==> config.mk <==
export PLATFORM = ihp-sg13g2
export DESIGN_NAME = vga_timing_gen
export DESIGN_NICKNAME = d
export VERILOG_FILES = /design/src/rtl/vga_pkg.sv /design/src/rtl/vga_axis_counter.sv /design/src/rtl/vga_timing_gen.sv
export SDC_FILE = /design/constraint.sdc
export NUM_CORES = 1
export LEC_CHECK = 0
export BUFFER_PORTS_ARGS = -buffer_cell sg13g2_buf_2
export CAP_MARGIN = 20
export CELL_PAD_IN_SITES_DETAIL_PLACEMENT = 1
export CELL_PAD_IN_SITES_GLOBAL_PLACEMENT = 2
export CORE_MARGIN = 20
export CORE_UTILIZATION = 37
export CTS_BUF_LIST = sg13g2_buf_16
export CTS_CLUSTER_SIZE = 5
export DETAILED_ROUTE_END_ITERATION = 6
export GPL_TIMING_DRIVEN = 0
export PLACE_DENSITY_LB_ADDON = 0.1
export SETUP_SLACK_MARGIN = 0.2
export SLEW_MARGIN = 20
export SYNTH_ARGS = -nofsm -noshare
export SYNTH_HDL_FRONTEND = slang
export SYNTH_SLANG_ARGS = --single-unit
export TNS_END_PERCENT = 5
==> constraint.sdc <==
create_clock -name clk -period 1.7 [get_ports clk]
set_input_delay 0.34 -clock clk [delete_from_list [all_inputs] [get_ports clk]]
set_output_delay 0.34 -clock clk [all_outputs]
set_load 0.05 [all_outputs]
==> src/rtl/vga_pkg.sv <==
// Shared raster timing types, standard video modes and helpers for vga_timing_gen.
package vga_pkg;

    typedef struct packed {
        int unsigned active;
        int unsigned fp;
        int unsigned sync;
        int unsigned bp;
    } axis_timing_t;

    typedef struct packed {
        logic de;
        logic hs;
        logic vs;
    } sync_t;

    localparam axis_timing_t VGA_640X480_60_H = '{active: 640, fp: 16, sync: 96, bp: 48};
    localparam axis_timing_t VGA_640X480_60_V = '{active: 480, fp: 10, sync: 2, bp: 33};
    localparam axis_timing_t VGA_800X600_72_H = '{active: 800, fp: 56, sync: 120, bp: 64};
    localparam axis_timing_t VGA_800X600_72_V = '{active: 600, fp: 37, sync: 6, bp: 23};

    function automatic int unsigned axis_total(input axis_timing_t t);
        return t.active + t.fp + t.sync + t.bp;
    endfunction

endpackage

==> src/rtl/vga_axis_counter.sv <==
// Wrapping position counter for one raster axis; tc_c flags the last count of the axis.
module vga_axis_counter #(
    parameter int unsigned TOTAL = 800,
    parameter int unsigned W     = $clog2(TOTAL)
) (
    input  logic         clk,
    input  logic         rst,
    input  logic         clr,
    input  logic         en,
    output logic [W-1:0] cnt,
    output logic         tc_c
);

    localparam logic [W-1:0] LAST = W'(TOTAL - 1);

    assign tc_c = (cnt == LAST);

    always_ff @(posedge clk or posedge rst) begin
        if (rst) begin
            cnt <= '0;
        end else if (clr) begin
            cnt <= '0;
        end else if (en) begin
            cnt <= tc_c ? '0 : cnt + W'(1);
        end
    end

endmodule

==> src/rtl/vga_timing_gen.sv <==
// Parametrised raster timing generator: pixel-tick divider, h/v counters, sync/DE decode
// with a pixel-tick aligned delay line, line/frame strobes and a completed-frame counter.
module vga_timing_gen
    import vga_pkg::*;
#(
    parameter int unsigned H_ACTIVE = VGA_640X480_60_H.active,
    parameter int unsigned H_FP     = VGA_640X480_60_H.fp,
    parameter int unsigned H_SYNC   = VGA_640X480_60_H.sync,
    parameter int unsigned H_BP     = VGA_640X480_60_H.bp,
    parameter int unsigned V_ACTIVE = VGA_640X480_60_V.active,
    parameter int unsigned V_FP     = VGA_640X480_60_V.fp,
    parameter int unsigned V_SYNC   = VGA_640X480_60_V.sync,
    parameter int unsigned V_BP     = VGA_640X480_60_V.bp,
    parameter bit          HS_POL   = 1'b0,
    parameter bit          VS_POL   = 1'b0,
    parameter int unsigned CLK_DIV  = 2,
    parameter int unsigned PIPE_DLY = 0,
    parameter int unsigned FRAME_W  = 16,
    localparam axis_timing_t H_TIMING = '{active: H_ACTIVE, fp: H_FP, sync: H_SYNC, bp: H_BP},
    localparam axis_timing_t V_TIMING = '{active: V_ACTIVE, fp: V_FP, sync: V_SYNC, bp: V_BP},
    localparam int unsigned  H_TOTAL  = axis_total(H_TIMING),
    localparam int unsigned  V_TOTAL  = axis_total(V_TIMING),
    localparam int unsigned  X_W      = $clog2(H_TOTAL),
    localparam int unsigned  Y_W      = $clog2(V_TOTAL)
) (
    input  logic               clk,
    input  logic               rst,
    input  logic               run,
    output logic               pix_en,
    output logic [X_W-1:0]     x,
    output logic [Y_W-1:0]     y,
    output logic               de,
    output logic               hs,
    output logic               vs,
    output logic               line_start,
    output logic               frame_start,
    output logic [FRAME_W-1:0] frame_cnt
);

    localparam int unsigned      DIV_W    = (CLK_DIV > 1) ? $clog2(CLK_DIV) : 1;
    localparam logic [DIV_W-1:0] DIV_LAST = DIV_W'(CLK_DIV - 1);
    localparam logic [X_W-1:0]   X_ACT    = X_W'(H_ACTIVE);
    localparam logic [X_W-1:0]   HS_START = X_W'(H_ACTIVE + H_FP);
    localparam logic [X_W-1:0]   HS_END   = X_W'(H_ACTIVE + H_FP + H_SYNC);
    localparam logic [Y_W-1:0]   Y_ACT    = Y_W'(V_ACTIVE);
    localparam logic [Y_W-1:0]   VS_START = Y_W'(V_ACTIVE + V_FP);
    localparam logic [Y_W-1:0]   VS_END   = Y_W'(V_ACTIVE + V_FP + V_SYNC);
    localparam sync_t            SYNC_IDLE = '{de: 1'b0, hs: ~HS_POL, vs: ~VS_POL};

    if (CLK_DIV < 1 || H_FP < 1 || H_SYNC < 1 || H_BP < 1 ||
        V_FP < 1 || V_SYNC < 1 || V_BP < 1 || PIPE_DLY > 15) begin : g_param_check
        $error("vga_timing_gen: illegal timing parameter set");
    end

    logic [DIV_W-1:0] div_cnt;
    logic             tick_c;
    logic             h_tc_c;
    logic             v_tc_c;
    logic             v_en_c;
    sync_t            raw_c;
    sync_t            pipe [0:PIPE_DLY];

    // One pixel tick every CLK_DIV clocks; the counters and strobes all move on this tick.
    assign tick_c = run && (div_cnt == DIV_LAST);
    assign v_en_c = tick_c && h_tc_c;

    vga_axis_counter #(
        .TOTAL (H_TOTAL),
        .W     (X_W)
    ) u_h_cnt (
        .clk  (clk),
        .rst  (rst),
        .clr  (~run),
        .en   (tick_c),
        .cnt  (x),
        .tc_c (h_tc_c)
    );

    vga_axis_counter #(
        .TOTAL (V_TOTAL),
        .W     (Y_W)
    ) u_v_cnt (
        .clk  (clk),
        .rst  (rst),
        .clr  (~run),
        .en   (v_en_c),
        .cnt  (y),
        .tc_c (v_tc_c)
    );

    always_ff @(posedge clk or posedge rst) begin
        if (rst) begin
            div_cnt     <= '0;
            pix_en      <= 1'b0;
            line_start  <= 1'b0;
            frame_start <= 1'b0;
            frame_cnt   <= '0;
        end else begin
            pix_en      <= tick_c;
            line_start  <= v_en_c;
            frame_start <= v_en_c && v_tc_c;
            if (!run || tick_c) begin
                div_cnt <= '0;
            end else begin
                div_cnt <= div_cnt + DIV_W'(1);
            end
            if (v_en_c && v_tc_c) begin
                frame_cnt <= frame_cnt + FRAME_W'(1);
            end
        end
    end

    always_comb begin
        raw_c    = SYNC_IDLE;
        raw_c.de = (x < X_ACT) && (y < Y_ACT);
        if (x >= HS_START && x < HS_END) begin
            raw_c.hs = HS_POL;
        end
        if (y >= VS_START && y < VS_END) begin
            raw_c.vs = VS_POL;
        end
    end

    // Stage 0 registers the decode; later stages step once per pixel so each adds one pixel of lag.
    always_ff @(posedge clk or posedge rst) begin
        if (rst) begin
            for (int i = 0; i <= int'(PIPE_DLY); i++) begin
                pipe[i] <= SYNC_IDLE;
            end
        end else if (!run) begin
            for (int i = 0; i <= int'(PIPE_DLY); i++) begin
                pipe[i] <= SYNC_IDLE;
            end
        end else begin
            pipe[0] <= raw_c;
            if (pix_en) begin
                for (int i = 1; i <= int'(PIPE_DLY); i++) begin
                    pipe[i] <= pipe[i-1];
                end
            end
        end
    end

    assign de = pipe[PIPE_DLY].de;
    assign hs = pipe[PIPE_DLY].hs;
    assign vs = pipe[PIPE_DLY].vs;

endmodule
=== Word-level counts from Yosys, hierarchy flattened ===
Index checks and enable logic that the tools add are counted.

* Word-level logic and storage cells: 42
* Register bits: 43
* Input bits: 3
* Output and inout bits: 42

* Reductions and logical operators: 8
* Eq/ne operators: 4
* Magnitude comparators: 6
* Mux-type cells: 10
* $add $sub $neg: 4

{| class="wikitable"
|+ Operators with widths
! kind !! count
|-
| two-way mux 10 bit || 6
|-
| adder 10 x 1 -> 10 bit (second input constant) || 2
|-
| equality test 10 bit (second input constant) || 2
|-
| less-than comparator 10 bit (second input constant) || 2
|-
| less-than comparator 10 x 9 -> 1 bit (second input constant) || 2
|-
| adder 16 x 1 -> 16 bit (second input constant) || 1
|-
| greater-or-equal comparator 10 bit (second input constant) || 1
|-
| greater-or-equal comparator 10 x 9 -> 1 bit (second input constant) || 1
|-
| logical AND 1 bit || 6
|-
| != test 2 x 1 -> 1 bit (second input constant) || 2
|-
| two-way mux 1 bit || 3
|-
| two-way mux 3 bit || 1
|-
| adder 1 bit (second input constant) || 1
|-
| logical NOT 1 bit || 1
|-
| logical OR 1 bit || 1
|}

=== Logic depth before layout (Yosys ltp) ===
Gate-level depths: netlist of the first run.

* Depth after elaboration: 4
* Depth in mapped cells: 6
* Mapped depth without buffers: 5

=== Hierarchy ===
A second synthesis of the first run with hierarchy kept.

* Cell total of the unflattened synthesis: 194
* Area, all modules: 3674.2 µm²

{| class="wikitable"
|+ By module, submodules not included
! module !! sequential area each (µm²) !! area an instance (µm²) !! cells an instance !! times used
|-
| vga_timing_gen || 1126.7 || 1749.1 || 82 || 1
|-
| vga_axis_counter (u_h_cnt) || 489.9 || 965.3 || 58 || 1
|-
| vga_axis_counter (u_v_cnt) || 489.9 || 959.8 || 54 || 1
|}

=== Least setup slack after synthesis of the first run ===
OpenSTA, ideal clock, no wires.

* Kind: reg-to-reg
* Start: register u_v_cnt.cnt[2]
* End: register frame_cnt[8]
* Library setup time: 130 ps
* Clock period less this slack: 1314 ps
* Stages on the path, launching flop included: 7
* Buffers on the path: 1
* Setup slack: 386 ps
* Data required time: 1570 ps
* Arrival time: 1184 ps
* Path through: dfrbpq_1 > inv_1 > nor4_2 > and4_1 > buf_8 > nand4_1 > xnor2_1

* Word-level cells in the longest chain between the ends: 2

{| class="wikitable"
|+ Ends and longest elaborated chain
! element !! line !! source
|-
| from (decl) || vga_axis_counter.sv:10 || <nowiki>output logic [W-1:0] cnt,</nowiki>
|-
| from (signal assigned) || vga_axis_counter.sv:24 || <nowiki>cnt <= tc_c ? '0 : cnt + W'(1);</nowiki>
|-
| equality test 10 bit || vga_axis_counter.sv:16 || <nowiki>assign tc_c = (cnt == LAST);</nowiki>
|-
| logical AND 1 bit || vga_timing_gen.sv:107 || <nowiki>if (v_en_c && v_tc_c) begin</nowiki>
|-
| to (signal assigned) || vga_timing_gen.sv:108 || <nowiki>frame_cnt <= frame_cnt + FRAME_W'(1);</nowiki>
|-
| to (decl) || vga_timing_gen.sv:37 || <nowiki>output logic [FRAME_W-1:0] frame_cnt</nowiki>
|}

No other way between the ends.
A chain may end at the register's enable or synchronous reset.

=== Final worst setup path of the first run ===
* Start: register u_v_cnt.cnt[8]
* End: register frame_cnt[14]

Same word-level chain as after synthesis.

==> impl_metrics.yaml, run 1 <==
sta:
  rsz0062_at_grt: "false"
  drv_fanout: 0
  holdWs_ps: 274
  slew_violations: 0
  final.setup.tns_ps: 0
  hold_viol: 0
  skew_ps: 1.42
  min_period_ps: 1390
  fmax_ghz: 0.718
  finalSetupViolations: 0
  slew_headroom: 0.895
  tightest_slew_ps: 264
  fin_crit_sh: 0.819
cells_and_area:
  nets: 276
  multi_input_area_sq_um: 1550
  syn_to_final_growth_pct: 24.9
  diodes: 0
  seqCellArea_sq_um: 2110
  nFillCells: 626
  drive_gt1_frac: 0.225
grt:
  grt_pass1_wl_mm: 11.9
  grt.total_usage: 0.0545
  antenna_found_initial: 0
  grt_remaining_overflow: 0
  grt_max_degree: 9
  grt_pass1_vias: 1798
floorplan:
  coreArea_sq_um: 9480
  ios: 45
  die_y_um: 141
  die_width_um: 141
  n_tap_cell: 0
  rows: 25
  start_util: 0.397
  dieArea_sq_um: 19800
logic_synthesis:
  synth.cell_area_sq_um: 3760
  synth_common_cells: "dfrbpq_1, nor2_1, xnor2_1"
  synthCells: 204
  netlist_top_cells_area: "dfrbpq_1, xnor2_1, xor2_1, nor2_1, nand4_1"
  synth.most_common_cell: "dfrbpq_1"
  synth_cell_type_count: 29
  yosysTopAreaCellShare: 0.560
  ys_seq_area_frac: 0.560
  yosysTopAreaCell: "dfrbpq_1"
  synth_ff_type: "dfrbpq_1"
  synth_warnings: 1
  syn_area_per_cell_sq_um: 18.5
  ys_ff_latch: 43
  syn_nets: 207
routing:
  wirelength_mm: 7.69
  drt_iter0_drc: 95
  vias: 1657
  drc: 0
  postRouteAntennaNets: 0
  first_pass_iters: 4
  routed_via_density: 6.00
  wl_per_cell_um: 27.9
power:
  vdd_drop_max_mv: 3.53
  p_leak_nw: 304
  p_sw_mw: 0.376
  power_density_nw_per_um2: 540
  pwr-share-comb: 0.020
  switching_share: 0.148
  intPower_mw: 2.16
  seqPwrFrac: 0.543
  clkPwrFrac: 0.437
status:
  status: "complete, no violations"
worst_setup_path:
  cp_max_fo: 8
  critPathArrivalTime_ps: 1430
  rr_startpoint: "u_v_cnt.cnt[8]"
  cp_slowest_cell: "nor4_2"
  crit_path_start_kind: "flip-flop"
  end_kind: "flip-flop"
  critPathRequiredTime_ps: 1740
  r2r_slack_ps: 310
  rr_endpoint: "frame_cnt[14]"
  rr_worst_depth: 7
  worst_path_largest_cell_delay_ps: 250
  worstPathCellList: "nand2b_1 > nor4_2 > and4_1 > buf_8 > buf_2 > nand4_1 > xnor2_1"
  worstSetupPathType: "flip-flop to flip-flop"
clocking:
  clock-sinks: 43
  clock_latency_ps: 160
  clock-root-buffer: "buf_16"
  clk_path_buf_depth: 2
  htreeDepth: 3
  cts_tree: "built"
  clk_pin_slew_ps: 20
  cts_buffers: 9
  cts_hold_buf: 0
place:
  gp_congestion: 0.498
  dp_hpwl_mm: 5.81
  port_buffers: 44
hold_path:
  min_from: "frame_cnt[15]"
  min_path_type: "flip-flop to flip-flop"
  whs_endpoint: "frame_cnt[15]"
  hold_path_depth: 1
job:
  maxCapViolCount: 0
-- critical path: cells and delay by family (launching register included) --
kind,cells,cell delay [ps]
simple gates,4,750
flops,1,210
buf+inv,2,200
xor+xnor,1,120
-- state kept, by name, indices dropped and copies added (netlist names) --
| name | flops |
|---|---|
| u_v_cnt.cnt | 10 |
| de | 1 |
| vs | 1 |
| frame_cnt | 16 |
| pix_en | 1 |
| frame_start | 1 |
| hs | 1 |
| div_cnt | 1 |
| u_h_cnt.cnt | 10 |
| line_start | 1 |
-- power by group through the flow --
stage,logic (mW),clock network [mW],registers [mW]
4_1_cts,0.0514,1.13,1.38
3_5_place_dp,0.0512,0,1.39
5_1_grt,0.0548,1.16,1.38
6_report,0.0495,1.11,1.38
3_3_place_gp,0.0458,0,1.39
2_1_floorplan,0.0189,0,1.40
-- stage by stage --
stage	instances	utilization	power (mW)	setup slack, ps	instance area, sq um
after floorplan	204	-	1.42	386	3760
after global placement	248	0.439	1.44	16.3	4160
after detailed placement	260	0.448	1.44	79.2	4250
after CTS	274	0.494	2.56	204	4690
after global routing	276	0.496	2.59	202	4700
final	276	0.496	2.54	307	4700
-- placed cells by master, fill, tap and decap left out, drive strengths merged --
| cell | count |
|---|---|
| nand3 | 13 |
| a221oi | 1 |
| and2 | 5 |
| buf | 72 |
| dfrbpq | 43 |
| mux2 | 1 |
| nand4 | 13 |
| nand2b | 4 |
| and4 | 3 |
| or3 | 2 |
| xnor2 | 19 |
| nor2b | 2 |
| nand3b | 1 |
| nor4 | 5 |
| and3 | 5 |
| nor3 | 8 |
| nor2 | 23 |
| xor2 | 12 |
| a21oi | 6 |
| inv | 14 |
| o21ai | 4 |
| nand2 | 19 |
| or2 | 1 |
-- area by class of cell --
class | count | share of cell area
flip-flops and latches | 43 | 0.448
multi-input cells | 147 | 0.330
repair buffers | 58 | 0.107
clock buffers | 9 | 0.0868
plain buffers | 5 | 0.0120
inverters | 9 | 0.0104
clock inverters | 5 | 0.00579
-- per-layer routing --
metal	up-vias	track usage	wire, um
Metal1	875	-	-
Metal2	772	0.138	4170
Metal5	-	0	0
Metal4	0	0	44
Metal3	10	0.0866	3480
-- cells by family after synthesis --
group / Yosys count / synth area share
and+or+nand+nor: 104 / 0.260
DFF: 43 / 0.560
xor gates and xnor gates: 31 / 0.120
buffers and inverters: 14 / 0.0280
AOI/OAI and AO/OA: 11 / 0.0280
muxes: 1 / 0.00482
-- worst max path at each step --
stage,start,to,depth (start not counted)
after floorplan,u_v_cnt.cnt[2],frame_cnt[8],6
after global placement,rst,u_v_cnt.cnt[9],2
after detailed placement,run,frame_cnt[14],8
after CTS,u_v_cnt.cnt[4],frame_cnt[8],7
after global routing,u_v_cnt.cnt[2],frame_cnt[8],7
final,u_v_cnt.cnt[8],frame_cnt[14],7
-- what timing repair did --
| item | in CTS | in global routing |
|---|---|---|
| gates resized for setup | 0 | 1 |
| setup buffers | 0 | 2 |
| pin swaps | 1 | 3 |
| endpoints found under the hold margin | 0 | 0 |
| setup endpoints to repair | 1 | 6 |
No activity file was read; power rests on OpenSTA's default activity.
==> inputs of run 2 (changes only) <==
clock period = 1.45 ns   (was 1.7 ns; I/O delays follow)
==> impl_metrics.yaml, run 2 (same netlist as run 1, synthesis figures left out) <==
sta:
  hold_viol: 0
  rsz0062_at_grt: "true"
  final.setup.tns_ps: 0
  finalSetupViolations: 0
  min_period_ps: 1210
  slew_headroom: 0.896
  setup_ws_ps: 238
  skew_ps: 4.59
  drv_fanout: 0
  holdWs_ps: 280
  fmax_ghz: 0.825
  fin_crit_sh: 0.836
  tightest_slew_ps: 261
  slew_violations: 0
cells_and_area:
  syn_to_final_growth_pct: 29.4
  fin_area_sq_um: 4870
  top_regs: "frame_cnt: 16 flops, u_h_cnt.cnt: 10 flops, u_v_cnt.cnt: 10 flops"
  layout_common_cells: "buf_2, dfrbpq_1, buf_1"
  layout_commonest_cell: "buf_2"
  drive_gt1_frac: 0.278
  nets: 288
  largest_reg_flops: 16
  diodes: 0
  regMostFlops: "frame_cnt"
power:
  p_leak_nw: 295
  vdd_drop_max_mv: 5.14
  power_density_nw_per_um2: 612
  total_power_mw: 2.98
clocking:
  clock-sinks: 43
  clk_pin_slew_ps: 20
  htreeDepth: 3
  clk_path_buf_depth: 2
  clock_latency_ps: 160
  cts_tree: "built"
  cts_hold_buf: 0
  cts_buffers: 9
  clock-root-buffer: "buf_16"
place:
  placed_cell_area_sq_um: 4250
  port_buffers: 44
  gp_congestion: 0.515
  dp_hpwl_mm: 5.86
  dp_slack_ps: -107
job:
  maxCapViolCount: 0
floorplan:
  die_y_um: 141
  rows: 25
  coreArea_sq_um: 9480
  start_util: 0.397
  dieArea_sq_um: 19800
  die_width_um: 141
  ios: 45
  n_tap_cell: 0
routing:
  drc: 0
  wl_metal4_um: 59
  wl_per_cell_um: 27.4
  wirelength_mm: 7.89
  vias: 1706
  routed_via_density: 5.92
  route.metal3.wl_mm: 3.58
  first_pass_iters: 4
  drt_iter0_drc: 50
  postRouteAntennaNets: 0
  metal2Wirelength_mm: 4.25
worst_setup_path:
  worstPathCellList: "buf_4 > and2_1 > and4_1 > and4_1 > buf_8 > buf_8 > nand4_1 > xnor2_1"
  crit_buf_inv: 3
  cp_slowest_cell: "and4_1"
  cpLargestDelayFamily: "simple AND/OR/NAND/NOR gates"
  cp_max_fo: 8
  critPathRequiredTime_ps: 1490
  r2r_slack_ps: 240
  end_kind: "flip-flop"
  crit_path_start_kind: "input pin"
  worst_path_largest_cell_delay_ps: 190
  critPathArrivalTime_ps: 1250
  worstSetupPathType: "input pin to flip-flop"
grt:
  grt_remaining_overflow: 0
  grt_pass1_vias: 1790
  grt.total_usage: 0.0564
  grt_pass1_wl_mm: 12.0
  grt_max_degree: 9
  antenna_found_initial: 0
status:
  status: "complete, no violations"
hold_path:
  min_path_type: "flip-flop to flip-flop"
## run 2: area by class of cell
type	instances	area, sq um
fill	612	4610
buffer	5	61.7
inverter	9	50.8
multi-input combinational	147	1580
clock inverter	5	27.2
sequential	43	2120
timing repair buffer	70	621
clock buffer	9	408
## run 2: power by group
group | internal [mW] | switching (mW) | total [mW]
Sequential | 1.61 | 0.00722 | 1.62
Clock | 0.911 | 0.394 | 1.31
Combinational | 0.0151 | 0.0443 | 0.0594
Total | 2.54 | 0.445 | 2.98
## run 2: per-layer routing
layer / share of wire / track usage / vias to the layer above
Metal3: 0.45 / 0.0891 / 12
Metal1: - / - / 899
Metal4: 0.0075 / 0 / 0
Metal5: 0 / 0 / -
Metal2: 0.54 / 0.143 / 795
## run 2: worst paths after layout
kind	start	endpoint	depth (start not counted)
max in group asynchronous	rst	u_h_cnt.cnt[4]	4
max	run	frame_cnt[8]	8
max reg2reg	u_h_cnt.cnt[9]	frame_cnt[8]	7
min reg2reg	frame_cnt[15]	frame_cnt[15]	1
min in group asynchronous	rst	frame_cnt[6]	3
min	frame_cnt[15]	frame_cnt[15]	1
## run 2: metrics by stage
step	util	instances
2_1_floorplan	-	204
3_3_place_gp	0.440	248
3_5_place_dp	0.449	259
4_1_cts	0.500	277
5_1_grt	0.514	288
6_report	0.514	288
## run 2: what timing repair did
| action | in CTS | in global routing |
|---|---|---|
| pin swaps | 6 | 9 |
| resized for setup | 6 | 10 |
| setup endpoints to repair | 11 | 27 |
| setup buffers | 4 | 11 |
| cloned | 0 | 0 |
